[config.mk]
export PLATFORM = ihp-sg13g2
export DESIGN_NAME = bcd_scan_display
export DESIGN_NICKNAME = d
export VERILOG_FILES = /design/src/rtl/bcd_scan_display.sv
export SDC_FILE = /design/constraint.sdc
export NUM_CORES = 1
export LEC_CHECK = 0
export BUFFER_PORTS_ARGS = -buffer_cell sg13g2_buf_4
export CAP_MARGIN = 15
export CORE_MARGIN = 22
export CORE_UTILIZATION = 45
export DETAILED_ROUTE_END_ITERATION = 8
export SYNTH_ARGS = -nofsm -noshare
export SYNTH_HDL_FRONTEND = slang
export SYNTH_SLANG_ARGS = --single-unit
[constraint.sdc]
create_clock -name clk -period 1.4 [get_ports clk]
set_clock_uncertainty 0.15 [all_clocks]
set_input_delay 0 -clock clk [delete_from_list [all_inputs] [get_ports clk]]
set_output_delay 0 -clock clk [all_outputs]
set_load 0.05 [all_outputs]
[src/rtl/bcd_scan_display.sv]
// Binary to BCD converter (sequential double-dabble) feeding a
// time-multiplexed 8-anode common-anode 7-segment display.
module bcd_scan_display #(
  parameter int WIDTH       = 8,
  parameter int DIGITS      = 4,
  parameter int REFRESH_DIV = 100000,
  parameter int BLANK_LZ    = 1
) (
  input  logic             clk,
  input  logic             reset_n,
  input  logic [WIDTH-1:0] v,
  input  logic             load,
  output logic             busy,
  output logic             done,
  output logic             z,
  output logic [7:0]       an,
  output logic [6:0]       seg,
  output logic             dp
);

  localparam int BW = 4 * DIGITS;
  localparam int CW = $clog2(WIDTH + 1);
  localparam int RW = (REFRESH_DIV > 1) ?
                      $clog2(REFRESH_DIV) : 1;
  localparam int IW = (DIGITS > 1) ? $clog2(DIGITS) : 1;

  typedef enum logic [1:0] {
    IDLE,
    SHIFT,
    DONE
  } state_e;

  state_e           state_q;
  logic [WIDTH-1:0] bin_q;
  logic [WIDTH-1:0] bin_d;
  logic [BW-1:0]    bcd_q;
  logic [BW-1:0]    bcd_d;
  logic [BW-1:0]    adj;
  logic             ovf_q;
  logic             ovf_d;
  logic [CW-1:0]    cnt_q;
  logic [BW-1:0]    disp_q;
  logic             z_q;
  logic             busy_q;
  logic             done_q;
  logic [RW-1:0]    rc_q;
  logic [IW-1:0]    idx_q;

  logic [DIGITS-1:0] hi_nz;
  logic              hi_nz_sel;
  logic [3:0]        digit;
  logic              blank;
  logic [6:0]        seg_dec;

  function automatic logic [3:0] add3(
    input logic [3:0] n
  );
    return (n >= 4'd5) ? n + 4'd3 : n;
  endfunction

  // One double-dabble iteration: correct every nibble,
  // then shift {bcd, bin} left; a 1 leaving the top
  // nibble means the value does not fit in DIGITS.
  always_comb begin
    adj = '0;
    for (int i = 0; i < DIGITS; i++) begin
      adj[4*i +: 4] = add3(bcd_q[4*i +: 4]);
    end
    bcd_d = {adj[BW-2:0], bin_q[WIDTH-1]};
    bin_d = {bin_q[WIDTH-2:0], 1'b0};
    ovf_d = ovf_q | adj[BW-1];
  end

  always_ff @(posedge clk or negedge reset_n) begin
    if (!reset_n) begin
      state_q <= IDLE;
      bin_q   <= '0;
      bcd_q   <= '0;
      ovf_q   <= 1'b0;
      cnt_q   <= '0;
      disp_q  <= '0;
      z_q     <= 1'b0;
      busy_q  <= 1'b0;
      done_q  <= 1'b0;
    end else begin
      done_q <= 1'b0;
      unique case (state_q)
        IDLE: begin
          if (load) begin
            bin_q   <= v;
            bcd_q   <= '0;
            ovf_q   <= 1'b0;
            cnt_q   <= CW'(WIDTH);
            busy_q  <= 1'b1;
            state_q <= SHIFT;
          end
        end
        SHIFT: begin
          bin_q <= bin_d;
          bcd_q <= bcd_d;
          ovf_q <= ovf_d;
          cnt_q <= cnt_q - CW'(1);
          if (cnt_q == CW'(1)) begin
            busy_q  <= 1'b0;
            done_q  <= 1'b1;
            disp_q  <= bcd_d;
            z_q     <= ovf_d;
            state_q <= DONE;
          end
        end
        DONE: begin
          state_q <= IDLE;
        end
        default: begin
          state_q <= IDLE;
        end
      endcase
    end
  end

  always_ff @(posedge clk or negedge reset_n) begin
    if (!reset_n) begin
      rc_q  <= '0;
      idx_q <= '0;
    end else if (rc_q == RW'(REFRESH_DIV - 1)) begin
      rc_q <= '0;
      if (idx_q == IW'(DIGITS - 1)) begin
        idx_q <= '0;
      end else begin
        idx_q <= idx_q + IW'(1);
      end
    end else begin
      rc_q <= rc_q + RW'(1);
    end
  end

  // hi_nz[i]: some digit at position i or above is nonzero.
  always_comb begin
    hi_nz = '0;
    hi_nz[DIGITS-1] = |disp_q[BW-1 -: 4];
    for (int i = DIGITS - 2; i >= 0; i--) begin
      hi_nz[i] = hi_nz[i+1] | (|disp_q[4*i +: 4]);
    end
  end

  always_comb begin
    digit     = '0;
    hi_nz_sel = 1'b0;
    for (int i = 0; i < DIGITS; i++) begin
      if (IW'(i) == idx_q) begin
        digit     = disp_q[4*i +: 4];
        hi_nz_sel = hi_nz[i];
      end
    end
  end

  assign blank = (BLANK_LZ != 0) && (idx_q != '0) &&
                 !z_q && !hi_nz_sel;

  always_comb begin
    an = 8'hFF;
    for (int i = 0; i < DIGITS; i++) begin
      if (IW'(i) == idx_q && !blank) begin
        an[i] = 1'b0;
      end
    end
  end

  always_comb begin
    case (digit)
      4'd0:    seg_dec = 7'b1000000;
      4'd1:    seg_dec = 7'b1111001;
      4'd2:    seg_dec = 7'b0100100;
      4'd3:    seg_dec = 7'b0110000;
      4'd4:    seg_dec = 7'b0011001;
      4'd5:    seg_dec = 7'b0010010;
      4'd6:    seg_dec = 7'b0000010;
      4'd7:    seg_dec = 7'b1111000;
      4'd8:    seg_dec = 7'b0000000;
      4'd9:    seg_dec = 7'b0010000;
      default: seg_dec = 7'b1111111;
    endcase
  end

  assign seg  = z_q ? 7'b0111111 : seg_dec;
  assign busy = busy_q;
  assign done = done_q;
  assign z    = z_q;
  assign dp   = 1'b1;

endmodule
==> Yosys cells after proc, flatten, opt, wreduce, memory -nomap -nowiden <==
Memory sizes are Yosys's and may differ from the RTL's.
Cells that the tools add are included.
{ "classes": {"n_addsub": 7, "magnitude_cmp": 4, "eq_ne": 9, "mux": 35, "n_bitwise": 4, "n_reduce_logical": 21} }
{ "op_table": {"columns": ["cell", "n"], "rows": [
  ["two-way mux 4 bit", 9],
  ["one-hot mux 16 bit (2 select lines)", 1],
  ["adder 17 x 1 -> 17 bit, second input constant", 1],
  ["== test 17 bit, second input constant", 1],
  ["two-way mux 17 bit", 1],
  ["adder 4 x 2 -> 4 bit, second input constant", 4],
  [">= comparator 4 x 3 -> 1 bit, second input constant", 4],
  ["two-way mux 16 bit", 1],
  ["one-hot mux 8 bit (2 select lines)", 1],
  ["OR reduction 4 bit", 4],
  ["two-way mux 1 bit", 13],
  ["two-way mux 8 bit", 1],
  ["one-hot mux 4 bit (2 select lines)", 1],
  ["two-way mux 7 bit", 1],
  ["logical AND 1 bit", 6],
  ["two-way mux 2 bit", 3],
  ["AND reduction 2 bit", 3],
  ["== test 2 bit, first input constant", 2],
  ["== test 4 x 1 -> 1 bit, second input constant", 1],
  ["zero test 2 bit", 2],
  ["!= test 2 bit, second input constant", 2],
  ["OR 1 bit", 4],
  ["one-hot mux 1 bit (2 select lines)", 2],
  ["one-hot mux 2 bit (2 select lines)", 1],
  ["other kinds (8)", 11]
]} }
{ "totals": {"reg_bits": 69, "mem_bits_ro": 112, "in_bits": 11, "out_inout_bits": 19, "wordCells": 92, "memories": 1} }
{ "memory_table": {"columns": ["memory", "depth", "width", "read_ports", "rd_ports_with_merged_regs", "write_ports", "line", "rtl"], "rows": [
  ["(no name shown)", 16, 7, 1, 0, 0, "170", "case (digit)"]
]} }

==> Depth between registers and ports, before layout <==
Gate-level depths: netlist (run 1).
{ "depth": {"word_depth": 13, "ltp_mapped": 8, "depth_no_buf": 5} }

==> Least setup slack after synthesis (run 1) <==
OpenSTA, ideal clock, no wires.
{ "synth_path": {"path_kind": "register to output", "start": "register idx_q[0]", "end": "output seg[3]", "arrival_ps": 1406, "required_time_ps": 1250, "setup_slack_ps": -156, "path_stages_with_launch": 8, "path_buffers": 2, "cell_sequence": "dfrbpq_1 > buf_16 > mux4_1 > or2_1 > buf_4 > or2_1 > and2_1 > o21ai_1"} }
{ "synth_between": {"elab_chain_cells": 7, "elab_cells_between_ends": 10, "cone_classes": "eq/ne: 3; mux: 5; reduce/logical: 1; memory: 1"} }
{ "synth_lines": {"columns": ["element", "line", "rtl"], "rows": [
  ["from (decl)", "47", "logic [IW-1:0] idx_q;"],
  ["from (signal assigned)", "130", "idx_q <= idx_q + IW'(1);"],
  ["zero test 2 bit", "150", "if (IW'(i) == idx_q) begin"],
  ["two-way mux 4 bit (3 in series)", "150", null],
  ["two-way mux 4 bit (*)", "150", null],
  ["memory (16 x 7 bit) (*)", null, null],
  ["two-way mux 7 bit (*)", "185", "assign seg = z_q ? 7'b0111111 : seg_dec;"],
  ["to (decl)", "17", "output logic [6:0] seg,"]
]} }
Mark *: on every way between the ends. The rest lies on a longest branch, timed or not.

==> Worst setup path after layout (run 1) <==
Ends and elaborated chain as after synthesis.

==> flow_summary.html, run 1 <==
<table>
<tr><th>Metric</th><th>Value</th></tr>
<tr><th colspan="2">Drt</th></tr>
<tr><td>Post-DR vias/cell</td><td>slightly above 6</td></tr>
<tr><td>Initial DRT Pass Iterations</td><td>4</td></tr>
<tr><td>Vias post-DR</td><td>2864</td></tr>
<tr><td>Remaining antenna violation count</td><td>0</td></tr>
<tr><td>Detailed Route Iter0 Violations</td><td>155</td></tr>
<tr><td>Average wire length per cell after detail routing</td><td>22.4 µm</td></tr>
<tr><td>Residual DRC</td><td>0</td></tr>
<tr><td>Routed WL</td><td>about 10000 µm</td></tr>
<tr><th colspan="2">Yosys</th></tr>
<tr><td>Sequential share of the synthesized area</td><td>0.534</td></tr>
<tr><td>Library cell occupying the most area in the post-synthesis netlist</td><td>dfrbpq_1</td></tr>
<tr><td>Biggest area contributors in the synthesized netlist</td><td>dfrbpq_1 53%, o21ai_1 8.0%, nand2_1 4.5%</td></tr>
<tr><td>Number of distinct library cell variants in the gate-level netlist after synthesis</td><td>29</td></tr>
<tr><td>Cell area after synthesis</td><td>around 6300 µm²</td></tr>
<tr><td>Share of the synthesized area in the top cell type</td><td>0.534</td></tr>
<tr><td>Mean post-synth cell area</td><td>~17 µm²</td></tr>
<tr><td>Number of instances in the synthesized netlist</td><td>about 370</td></tr>
<tr><td>Synthesized flop and latch total</td><td>approximately 70</td></tr>
<tr><td>Number of synthesis warnings</td><td>1</td></tr>
<tr><th colspan="2">Timing</th></tr>
<tr><td>Number of max-fanout violations in the final report</td><td>1</td></tr>
<tr><td>Max-slew violations</td><td>0</td></tr>
<tr><td>Actual slew at the worst max-slew pin</td><td>0.230 ns</td></tr>
<tr><td>Share of the clock period used by the worst path</td><td>1.08</td></tr>
<tr><td>Setup violation total in the final timing report</td><td>7</td></tr>
<tr><td>Min Tclk post-route</td><td>1.52 ns</td></tr>
<tr><td>Rel. slew slack</td><td>0.908</td></tr>
<tr><td>Final Hold Vio Count</td><td>0</td></tr>
<tr><td>Unrepaired setup endpoints after global routing</td><td>true</td></tr>
<tr><td>Slack of the critical path</td><td>-0.117 ns</td></tr>
<tr><td>Maximum frequency from static timing analysis</td><td>about 0.66 GHz</td></tr>
<tr><td>Final setup TNS</td><td>-0.534 ns</td></tr>
<tr><th colspan="2">Cells and area</th></tr>
<tr><td>Post-route design area</td><td>around 7600 µm²</td></tr>
<tr><td>Final-stage net count</td><td>468</td></tr>
<tr><td>Fraction of layout instances using a drive strength above 1</td><td>0.129</td></tr>
<tr><td>Count of filler cells inserted in the layout</td><td>about 770</td></tr>
<tr><td>Register cell area after layout</td><td>around 3400 µm²</td></tr>
<tr><td>Number of antenna diodes</td><td>0</td></tr>
<tr><td>P&amp;R area growth vs syn</td><td>19.8%</td></tr>
<tr><td>Multi-input logic area</td><td>2640 µm²</td></tr>
<tr><th colspan="2">Pwr</th></tr>
<tr><td>Share of power burned in the clock network</td><td>0.200</td></tr>
<tr><td>Net Switching</td><td>slightly above 2 mW</td></tr>
<tr><td>Total power consumption of the routed design</td><td>about 7 mW</td></tr>
<tr><td>Int Pwr</td><td>5.13 mW</td></tr>
<tr><td>PwrDens</td><td>roughly 950 nW/µm²</td></tr>
<tr><td>Flop pwr share</td><td>0.526</td></tr>
<tr><td>Switching fraction of total power</td><td>0.285</td></tr>
<tr><td>Highest ir drop seen on vdd</td><td>0.00722 V</td></tr>
<tr><td>Static leakage</td><td>438 nW</td></tr>
<tr><td>Combinational cell fraction of total power</td><td>0.275</td></tr>
<tr><th colspan="2">Worst setup path</th></tr>
<tr><td>Count of cells along the worst register-to-register path</td><td>5</td></tr>
<tr><td>Setup crit start kind</td><td>flop</td></tr>
<tr><td>Start of the worst register-to-register path</td><td>state_q[1]</td></tr>
<tr><td>Crit Reg-Reg Endpoint</td><td>bin_q[7]</td></tr>
<tr><td>Top cell by count, worst path</td><td>or2_1</td></tr>
<tr><td>Worst-path fanout max</td><td>4</td></tr>
<tr><td>CP arrival</td><td>~1.4 ns</td></tr>
<tr><td>Required time of the critical path</td><td>approximately 1.3 ns</td></tr>
<tr><td>Worst setup slack for register-to-register paths</td><td>around 0.07 ns</td></tr>
<tr><td>Crit-path max cell delay</td><td>roughly 0.25 ns</td></tr>
<tr><td>Worst-path cell with the longest stage delay</td><td>mux4_1</td></tr>
<tr><td>Chain of cells forming the critical path</td><td>mux4_1 -&gt; or2_1 -&gt; or2_1 -&gt; and2_1 -&gt; o21ai_1 -&gt; buf_4</td></tr>
<tr><td>Crit Path Category</td><td>reg -&gt; out</td></tr>
<tr><td>Crit path capture type</td><td>primary output</td></tr>
<tr><th colspan="2">Floorplan</th></tr>
<tr><td>Die extent in y</td><td>around 160 µm</td></tr>
<tr><td>Core Area</td><td>roughly 14000 µm²</td></tr>
<tr><td># rows</td><td>31</td></tr>
<tr><td>Starting Density</td><td>0.456</td></tr>
<tr><td>Tapcell Cnt</td><td>0</td></tr>
<tr><td>I/O pin count</td><td>30</td></tr>
<tr><td>Die W</td><td>between 150 and 200 µm</td></tr>
<tr><td>Area of the die</td><td>between 20000 and 30000 µm²</td></tr>
<tr><th colspan="2">Global route</th></tr>
<tr><td>Most used routing layer in global routing</td><td>Metal2</td></tr>
<tr><td>Metal3 track demand over resource in global routing</td><td>0.0910</td></tr>
<tr><td>First-pass GRT wire length</td><td>17500 µm</td></tr>
<tr><td>Total global routing overflow</td><td>0</td></tr>
<tr><td>Vias in the first global route</td><td>2958</td></tr>
<tr><td>Initial antenna violation count</td><td>0</td></tr>
<tr><td>Largest net degree at the start of global routing</td><td>17</td></tr>
<tr><td>Total Routing Usage GR</td><td>0.0577</td></tr>
<tr><td>Routing usage on Metal2</td><td>0.146</td></tr>
<tr><td>Metal4 usage</td><td>0</td></tr>
<tr><th colspan="2">Place</th></tr>
<tr><td>Post-Place Cell Area</td><td>6820 µm²</td></tr>
<tr><td>Routability congestion estimate</td><td>0.505</td></tr>
<tr><td>PortBufs</td><td>24</td></tr>
<tr><td>Half-perimeter wire length after detailed placement</td><td>7540 µm</td></tr>
<tr><th colspan="2">Clocking</th></tr>
<tr><td>Clock tree buffer depth</td><td>2</td></tr>
<tr><td>Library cell used as clock root buffer</td><td>buf_4</td></tr>
<tr><td>Insertion delay to the later sink of the worst-skew pair</td><td>approximately 0.33 ns</td></tr>
<tr><td>TritonCTS sink count</td><td>69</td></tr>
<tr><td>Clock slew seen by the registers of the worst setup and hold paths</td><td>0.03 ns</td></tr>
<tr><td>H-Tree Level Count</td><td>4</td></tr>
<tr><td>CTS tree</td><td>done</td></tr>
<tr><td>Number of buffers added by the clock tree synthesis step</td><td>17</td></tr>
<tr><th colspan="2">Outcome</th></tr>
<tr><td>Outcome</td><td>finished with violations</td></tr>
<tr><td>Violations in the final reports</td><td>fanout limit, setup timing</td></tr>
<tr><th colspan="2">Job</th></tr>
<tr><td>Max-cap violations</td><td>0</td></tr>
<tr><th colspan="2">Hold path</th></tr>
<tr><td>Worst min path class</td><td>in -&gt; async</td></tr>
</table>
## cell usage after synthesis
cell type and number:
a221oi_1 1, buf_2 2, inv_1 24, and4_1 4, nand3_1 9, buf_16 1, a22oi_1 26, nand2b_1 3
o21ai_1 56, a21oi_1 19, nor3_1 13, nor2_1 32, nand4_1 1, and3_1 2, or2_1 7, xnor2_1 15
dfrbpq_1 69, nor2b_1 1, tiehi 1, buf_1 18, and2_1 3, a21o_1 1, nor4_1 6, nand3b_1 1
xor2_1 6, nand2_1 39, buf_4 1, mux2_1 8, mux4_1 4
## metrics by stage
stage / cells / hold slack (ns) / setup slack [ns] / util
floorplan: 377 / -0.0530 / -0.114 / -
global placement: 420 / 0.0515 / 0.111 / 0.491
detailed placement: 420 / 0.0539 / 0.112 / 0.491
CTS: 465 / 0.0686 / -0.127 / 0.543
global route: 466 / 0.0625 / -0.221 / 0.546
finish: 466 / 0.0872 / -0.117 / 0.546
## final cells by class
cell class	instances	share of cell area
Multi-Input combinational cell	257	0.348
Tie cell	5	0.00478
Timing Repair Buffer	83	0.125
Clock inverter	11	0.00789
Clock buffer	17	0.0516
Inverter	24	0.0175
Sequential cell	69	0.446
## worst max-delay path by stage
stage / end / cells past startpoint / startpoint / slack [ns]
detailed placement: idx_q[1] / 5 / rc_q[0] / 0.11
CTS: seg[3] / 6 / idx_q[0] / -0.13
global placement: idx_q[1] / 5 / rc_q[2] / 0.11
global route: seg[3] / 6 / idx_q[0] / -0.22
finish: seg[3] / 6 / idx_q[0] / -0.12
floorplan: seg[3] / 7 / idx_q[0] / -0.11
## layer usage
metal	wire length (µm)	up-vias
Metal1	-	1532
Metal2	5600	1299
Metal3	4700	31
Metal4	140	2
Metal5	10	-
## cells in the final DEF (no fill, tap or decap), types with 2 or more instances in the layout
cell type and instances:
nand2b_1 3, o21ai_1 56, tiehi 5, and2_1 3, xnor2_1 15, nor3_1 13, a22oi_1 26, nor4_1 4
mux2_1 8, dfrbpq_1 67, nor4_2 2, a21oi_1 18, buf_1 37, and4_1 2, and3_1 2, mux4_1 4
inv_1 34, or2_1 7, xor2_1 6, buf_4 26, nand2_1 39, nor2_1 32, dlygate4sd3_1 11, and4_2 2
dfrbpq_2 2, nand3_1 9, buf_2 7, buf_8 19
## what timing repair did
action | CTS | global route
setup buffers | 6 | 1
endpoints found under the hold margin | 39 | 0
endpoints found under the setup margin | 7 | 12
hold buffers | 11 | 0
gates resized for setup | 9 | 7
pin swaps | 4 | 2
## flip-flops by register name, summed over array words and instances, names as in the netlist
signal,cells
rc_q,17
bcd_q,16
disp_q,16
bin_q,8
cnt_q,4
idx_q,2
state_q,2
busy,1
done,1
ovf_q,1
z,1
## critical path: cells and delay by family, from the launching register on
family | cells | cell delay, ns
buf+inv | 1 | 0.16
simple gates | 3 | 0.30
mux | 1 | 0.25
compound gates | 1 | 0.10
flops | 1 | 0.23
## kinds of logic after synthesis
family,count (synthesis),share of synthesized area
simple gates,121,0.160
compound gates,103,0.156
flops,69,0.534
buf+inv,46,0.0536
xor+xnor,21,0.0481
mux,12,0.0470
other cells,1,0.00115
## power groups by stage
stage / clock, mW / combinational [mW] / sequential (mW)
5_1_grt: 1.54 / 2.20 / 3.83
3_3_place_gp: 0 / 1.80 / 3.78
4_1_cts: 1.46 / 1.93 / 3.77
3_5_place_dp: 0 / 1.82 / 3.79
2_1_floorplan: 0 / 1.30 / 3.72
6_report: 1.44 / 1.97 / 3.77
(Power assumes the default switching activity.)
==> run 2, diff against run 1 <==
--- a/config.mk
+++ b/config.mk
@@ -6,10 +6,11 @@
 export NUM_CORES = 1
 export LEC_CHECK = 0
 export BUFFER_PORTS_ARGS = -buffer_cell sg13g2_buf_4
-export CAP_MARGIN = 15
+export CAP_MARGIN = 20
 export CORE_MARGIN = 22
 export CORE_UTILIZATION = 45
 export DETAILED_ROUTE_END_ITERATION = 8
+export PLACE_DENSITY = 0.68
 export SYNTH_ARGS = -nofsm -noshare
 export SYNTH_HDL_FRONTEND = slang
 export SYNTH_SLANG_ARGS = --single-unit
==> run 2 against run 1 <==
Against the previous run:
- critical path type unchanged
- register-to-register slack better by 0.05 ns
- largest power group unchanged
- total power is 0.35% higher
- the run still ends with fanout limit, setup timing unresolved
- first-iteration DRC count is 9.0% higher
==> flow_summary.html, run 2 (synthesis gave the netlist of run 1 again) <==
<table>
<tr><th>Metric</th><th>Value</th></tr>
<tr><th colspan="2">Outcome</th></tr>
<tr><td>Outcome</td><td>finished with violations</td></tr>
<tr><td>Violations in the final reports</td><td>fanout limit, setup timing</td></tr>
<tr><th colspan="2">Cells and area</th></tr>
<tr><td>Number of antenna diodes</td><td>0 (unchanged)</td></tr>
<tr><td>Non-filler instance count after layout</td><td>463 (-0.64%)</td></tr>
<tr><td>Most frequent standard cell in the layout excluding fill and tap cells</td><td>dfrbpq_1</td></tr>
<tr><td>Leading cell types in the layout, fill and taps excluded</td><td>67 x dfrbpq_1, 56 x o21ai_1, 38 x nand2_1</td></tr>
<tr><td>Final-stage net count</td><td>465 (-0.64%)</td></tr>
<tr><td>Fraction of layout instances using a drive strength above 1</td><td>0.125 (-0.00349)</td></tr>
<tr><td>Largest registers in the final layout</td><td>rc_q x17, bcd_q x16, disp_q x16</td></tr>
<tr><td>Max reg flops</td><td>17 (unchanged)</td></tr>
<tr><td>P&amp;R area growth vs syn</td><td>19.3%</td></tr>
<tr><td>Largest Register</td><td>rc_q</td></tr>
<tr><td>Final core area utilization</td><td>0.544 (-0.00209)</td></tr>
<tr><th colspan="2">Floorplan</th></tr>
<tr><td>Die extent in y</td><td>163 µm (unchanged)</td></tr>
<tr><td>Die W</td><td>163 µm (unchanged)</td></tr>
<tr><td>Starting Density</td><td>0.456 (unchanged)</td></tr>
<tr><td>Area of the die</td><td>26500 µm² (unchanged)</td></tr>
<tr><td>Tapcell Cnt</td><td>0 (unchanged)</td></tr>
<tr><td># rows</td><td>31 (unchanged)</td></tr>
<tr><td>Core Area</td><td>13900 µm² (unchanged)</td></tr>
<tr><td>I/O pin count</td><td>30 (unchanged)</td></tr>
<tr><th colspan="2">Clocking</th></tr>
<tr><td>CTS tree</td><td>done</td></tr>
<tr><td>Clock tree buffer depth</td><td>2 (unchanged)</td></tr>
<tr><td>TritonCTS sink count</td><td>69 (unchanged)</td></tr>
<tr><td>H-Tree Level Count</td><td>4 (unchanged)</td></tr>
<tr><td>Clock slew seen by the registers of the worst setup and hold paths</td><td>0.03 ns (about the same)</td></tr>
<tr><td>Library cell used as clock root buffer</td><td>buf_4</td></tr>
<tr><td>Insertion delay to the later sink of the worst-skew pair</td><td>0.33 ns (about the same)</td></tr>
<tr><td>Number of buffers added by the clock tree synthesis step</td><td>17 (unchanged)</td></tr>
<tr><th colspan="2">Drt</th></tr>
<tr><td>Post-DR vias/cell</td><td>6.29 (+2.4%)</td></tr>
<tr><td>Initial DRT Pass Iterations</td><td>4 (unchanged)</td></tr>
<tr><td>Routed WL</td><td>10300 µm (-1.6%)</td></tr>
<tr><td>Detailed Route Iter0 Violations</td><td>169 (+9.0%)</td></tr>
<tr><td>Average wire length per cell after detail routing</td><td>22.2 µm (-1.0%)</td></tr>
<tr><td>Vias post-DR</td><td>2913 (+1.7%)</td></tr>
<tr><td>Residual DRC</td><td>0 (unchanged)</td></tr>
<tr><td>Remaining antenna violation count</td><td>0 (unchanged)</td></tr>
<tr><th colspan="2">Timing</th></tr>
<tr><td>Number of max-fanout violations in the final report</td><td>1 (unchanged)</td></tr>
<tr><td>Min Tclk post-route</td><td>1.58 ns (+0.0616 ns)</td></tr>
<tr><td>Setup violation total in the final timing report</td><td>7 (unchanged)</td></tr>
<tr><td>Slack of the critical path</td><td>-0.179 ns (-0.0616 ns)</td></tr>
<tr><td>Rel. slew slack</td><td>0.855 (-0.0534)</td></tr>
<tr><td>Actual slew at the worst max-slew pin</td><td>0.363 ns (+0.134 ns)</td></tr>
<tr><td>Max-slew violations</td><td>0 (unchanged)</td></tr>
<tr><td>Share of the clock period used by the worst path</td><td>1.13 (+0.0440)</td></tr>
<tr><td>Unrepaired setup endpoints after global routing</td><td>true</td></tr>
<tr><td>Final Hold Vio Count</td><td>0 (unchanged)</td></tr>
<tr><td>Maximum frequency from static timing analysis</td><td>0.633 GHz (-3.9%)</td></tr>
<tr><th colspan="2">Worst setup path</th></tr>
<tr><td>Chain of cells forming the critical path</td><td>mux4_1 -&gt; or2_1 -&gt; or2_1 -&gt; and2_1 -&gt; o21ai_1 -&gt; buf_4</td></tr>
<tr><td>Worst-path fanout max</td><td>4 (unchanged)</td></tr>
<tr><td>Crit-path max cell delay</td><td>0.24 ns (about the same)</td></tr>
<tr><td>Crit Reg-Reg Endpoint</td><td>rc_q[14]</td></tr>
<tr><td>Buf+Inv Stages, Crit Path</td><td>1 (unchanged)</td></tr>
<tr><td>Worst-path cell with the longest stage delay</td><td>mux4_1</td></tr>
<tr><td>Crit Path Category</td><td>reg -&gt; out</td></tr>
<tr><td>Top cell by count, worst path</td><td>or2_1</td></tr>
<tr><td>Family with the most delay on the worst path</td><td>simple AND/OR/NAND/NOR gates</td></tr>
<tr><td>Crit path capture type</td><td>primary output</td></tr>
<tr><td>Setup crit start kind</td><td>flop</td></tr>
<tr><td>Count of cells along the worst register-to-register path</td><td>5 (unchanged)</td></tr>
<tr><td>CP arrival</td><td>1.43 ns (+0.06 ns)</td></tr>
<tr><td>Worst setup slack for register-to-register paths</td><td>0.12 ns (+0.05 ns)</td></tr>
<tr><td>Start of the worst register-to-register path</td><td>rc_q[0]</td></tr>
<tr><td>Required time of the critical path</td><td>1.25 ns (about the same)</td></tr>
<tr><th colspan="2">Job</th></tr>
<tr><td>Max-cap violations</td><td>0 (unchanged)</td></tr>
<tr><th colspan="2">Global route</th></tr>
<tr><td>Initial antenna violation count</td><td>0 (unchanged)</td></tr>
<tr><td>Largest net degree at the start of global routing</td><td>17 (unchanged)</td></tr>
<tr><td>Total global routing overflow</td><td>0 (unchanged)</td></tr>
<tr><td>Total Routing Usage GR</td><td>0.0557 (-0.00200)</td></tr>
<tr><td>First-pass GRT wire length</td><td>17100 µm (-2.3%)</td></tr>
<tr><td>Vias in the first global route</td><td>2882 (-2.6%)</td></tr>
<tr><th colspan="2">Hold path</th></tr>
<tr><td>Worst min path class</td><td>in -&gt; async</td></tr>
<tr><th colspan="2">Pwr</th></tr>
<tr><td>Combinational cell fraction of total power</td><td>0.281 (+0.006)</td></tr>
<tr><td>Net Switching</td><td>2.04 mW (-0.27%)</td></tr>
<tr><td>Share of power burned in the clock network</td><td>0.198 (-0.002)</td></tr>
<tr><td>Static leakage</td><td>444 nW (+1.4%)</td></tr>
<tr><td>PwrDens</td><td>953 nW/µm² (+0.73%)</td></tr>
<tr><td>Total power consumption of the routed design</td><td>7.21 mW (+0.35%)</td></tr>
<tr><td>Int Pwr</td><td>5.16 mW (+0.59%)</td></tr>
<tr><td>Switching fraction of total power</td><td>0.284 (-0.00175)</td></tr>
<tr><td>Highest ir drop seen on vdd</td><td>0.00894 V (+24%)</td></tr>
<tr><td>Flop pwr share</td><td>0.521 (-0.005)</td></tr>
<tr><th colspan="2">Place</th></tr>
<tr><td>Placed cell count</td><td>416 (-0.95%)</td></tr>
<tr><td>Half-perimeter wire length after detailed placement</td><td>7480 µm (-0.91%)</td></tr>
<tr><td>PortBufs</td><td>24 (unchanged)</td></tr>
<tr><td>Placement Setup Slack</td><td>0.113 ns (+0.00126 ns)</td></tr>
<tr><td>Routability congestion estimate</td><td>0.497 (-1.7%)</td></tr>
</table>
-- run 2: worst max path at each step --
stage | startpoint | to | slack, ns | depth (start not counted)
floorplan | idx_q[0] | seg[3] | -0.11 | 7
global placement | rc_q[0] | idx_q[1] | 0.14 | 5
detailed placement | rc_q[0] | rc_q[14] | 0.11 | 5
CTS | idx_q[0] | seg[3] | -0.13 | 6
global route | idx_q[0] | seg[3] | -0.26 | 6
finish | idx_q[0] | seg[3] | -0.18 | 6
-- run 2: power groups by stage --
stage | Sequential, mW | Combinational [mW] | Clock (mW)
2_1_floorplan | 3.72 | 1.30 | 0
3_3_place_gp | 3.77 | 1.77 | 0
3_5_place_dp | 3.78 | 1.80 | 0
4_1_cts | 3.75 | 1.96 | 1.45
5_1_grt | 3.81 | 2.24 | 1.54
6_report | 3.75 | 2.02 | 1.43
-- run 2: final cells by class --
cell class	count	area [µm²]
fillers	759	6330
flip-flops and latches	69	3380
multi-input cells	257	2620
repair buffers	80	938
clock buffers	17	392
inverters	24	131
clock inverters	11	59.9
tie cells	5	36.3
-- run 2: worst register-to-register path, stage delays in order (launching register included) --
cell and delay [ns]:
dfrbpq_1 0.22, and4_1 0.19, and3_1 0.18, and4_1 0.22, nand3_1 0.11, xnor2_1 0.10
-- run 2: metrics by stage --
| step | hold slack, ns | instance area, µm² | TNS, ns |
|---|---|---|---|
| final | 0.0855 | 7560 | -0.889 |
| after global routing | 0.0640 | 7560 | -1.46 |
| after CTS | 0.0793 | 7520 | -0.628 |
| after detailed placement | 0.0505 | 6770 | 0 |
| after global placement | 0.0573 | 6770 | 0 |
| after floorplan | -0.0530 | 6360 | -0.114 |
-- run 2: timing repair --
item                                    CTS  global route
gates resized for setup                  13             6
setup buffers                             8             2
hold buffers                             10             0
cloned                                    0             0
endpoints found under the hold margin    33             0
pin swaps                                 8             1
endpoints found under the setup margin    7            14
-- run 2: routing by layer --
layer	track usage	wire length, µm
Metal2	0.136	5260
Metal3	0.0917	4780
Metal4	0.000174	236
Metal5	0	7
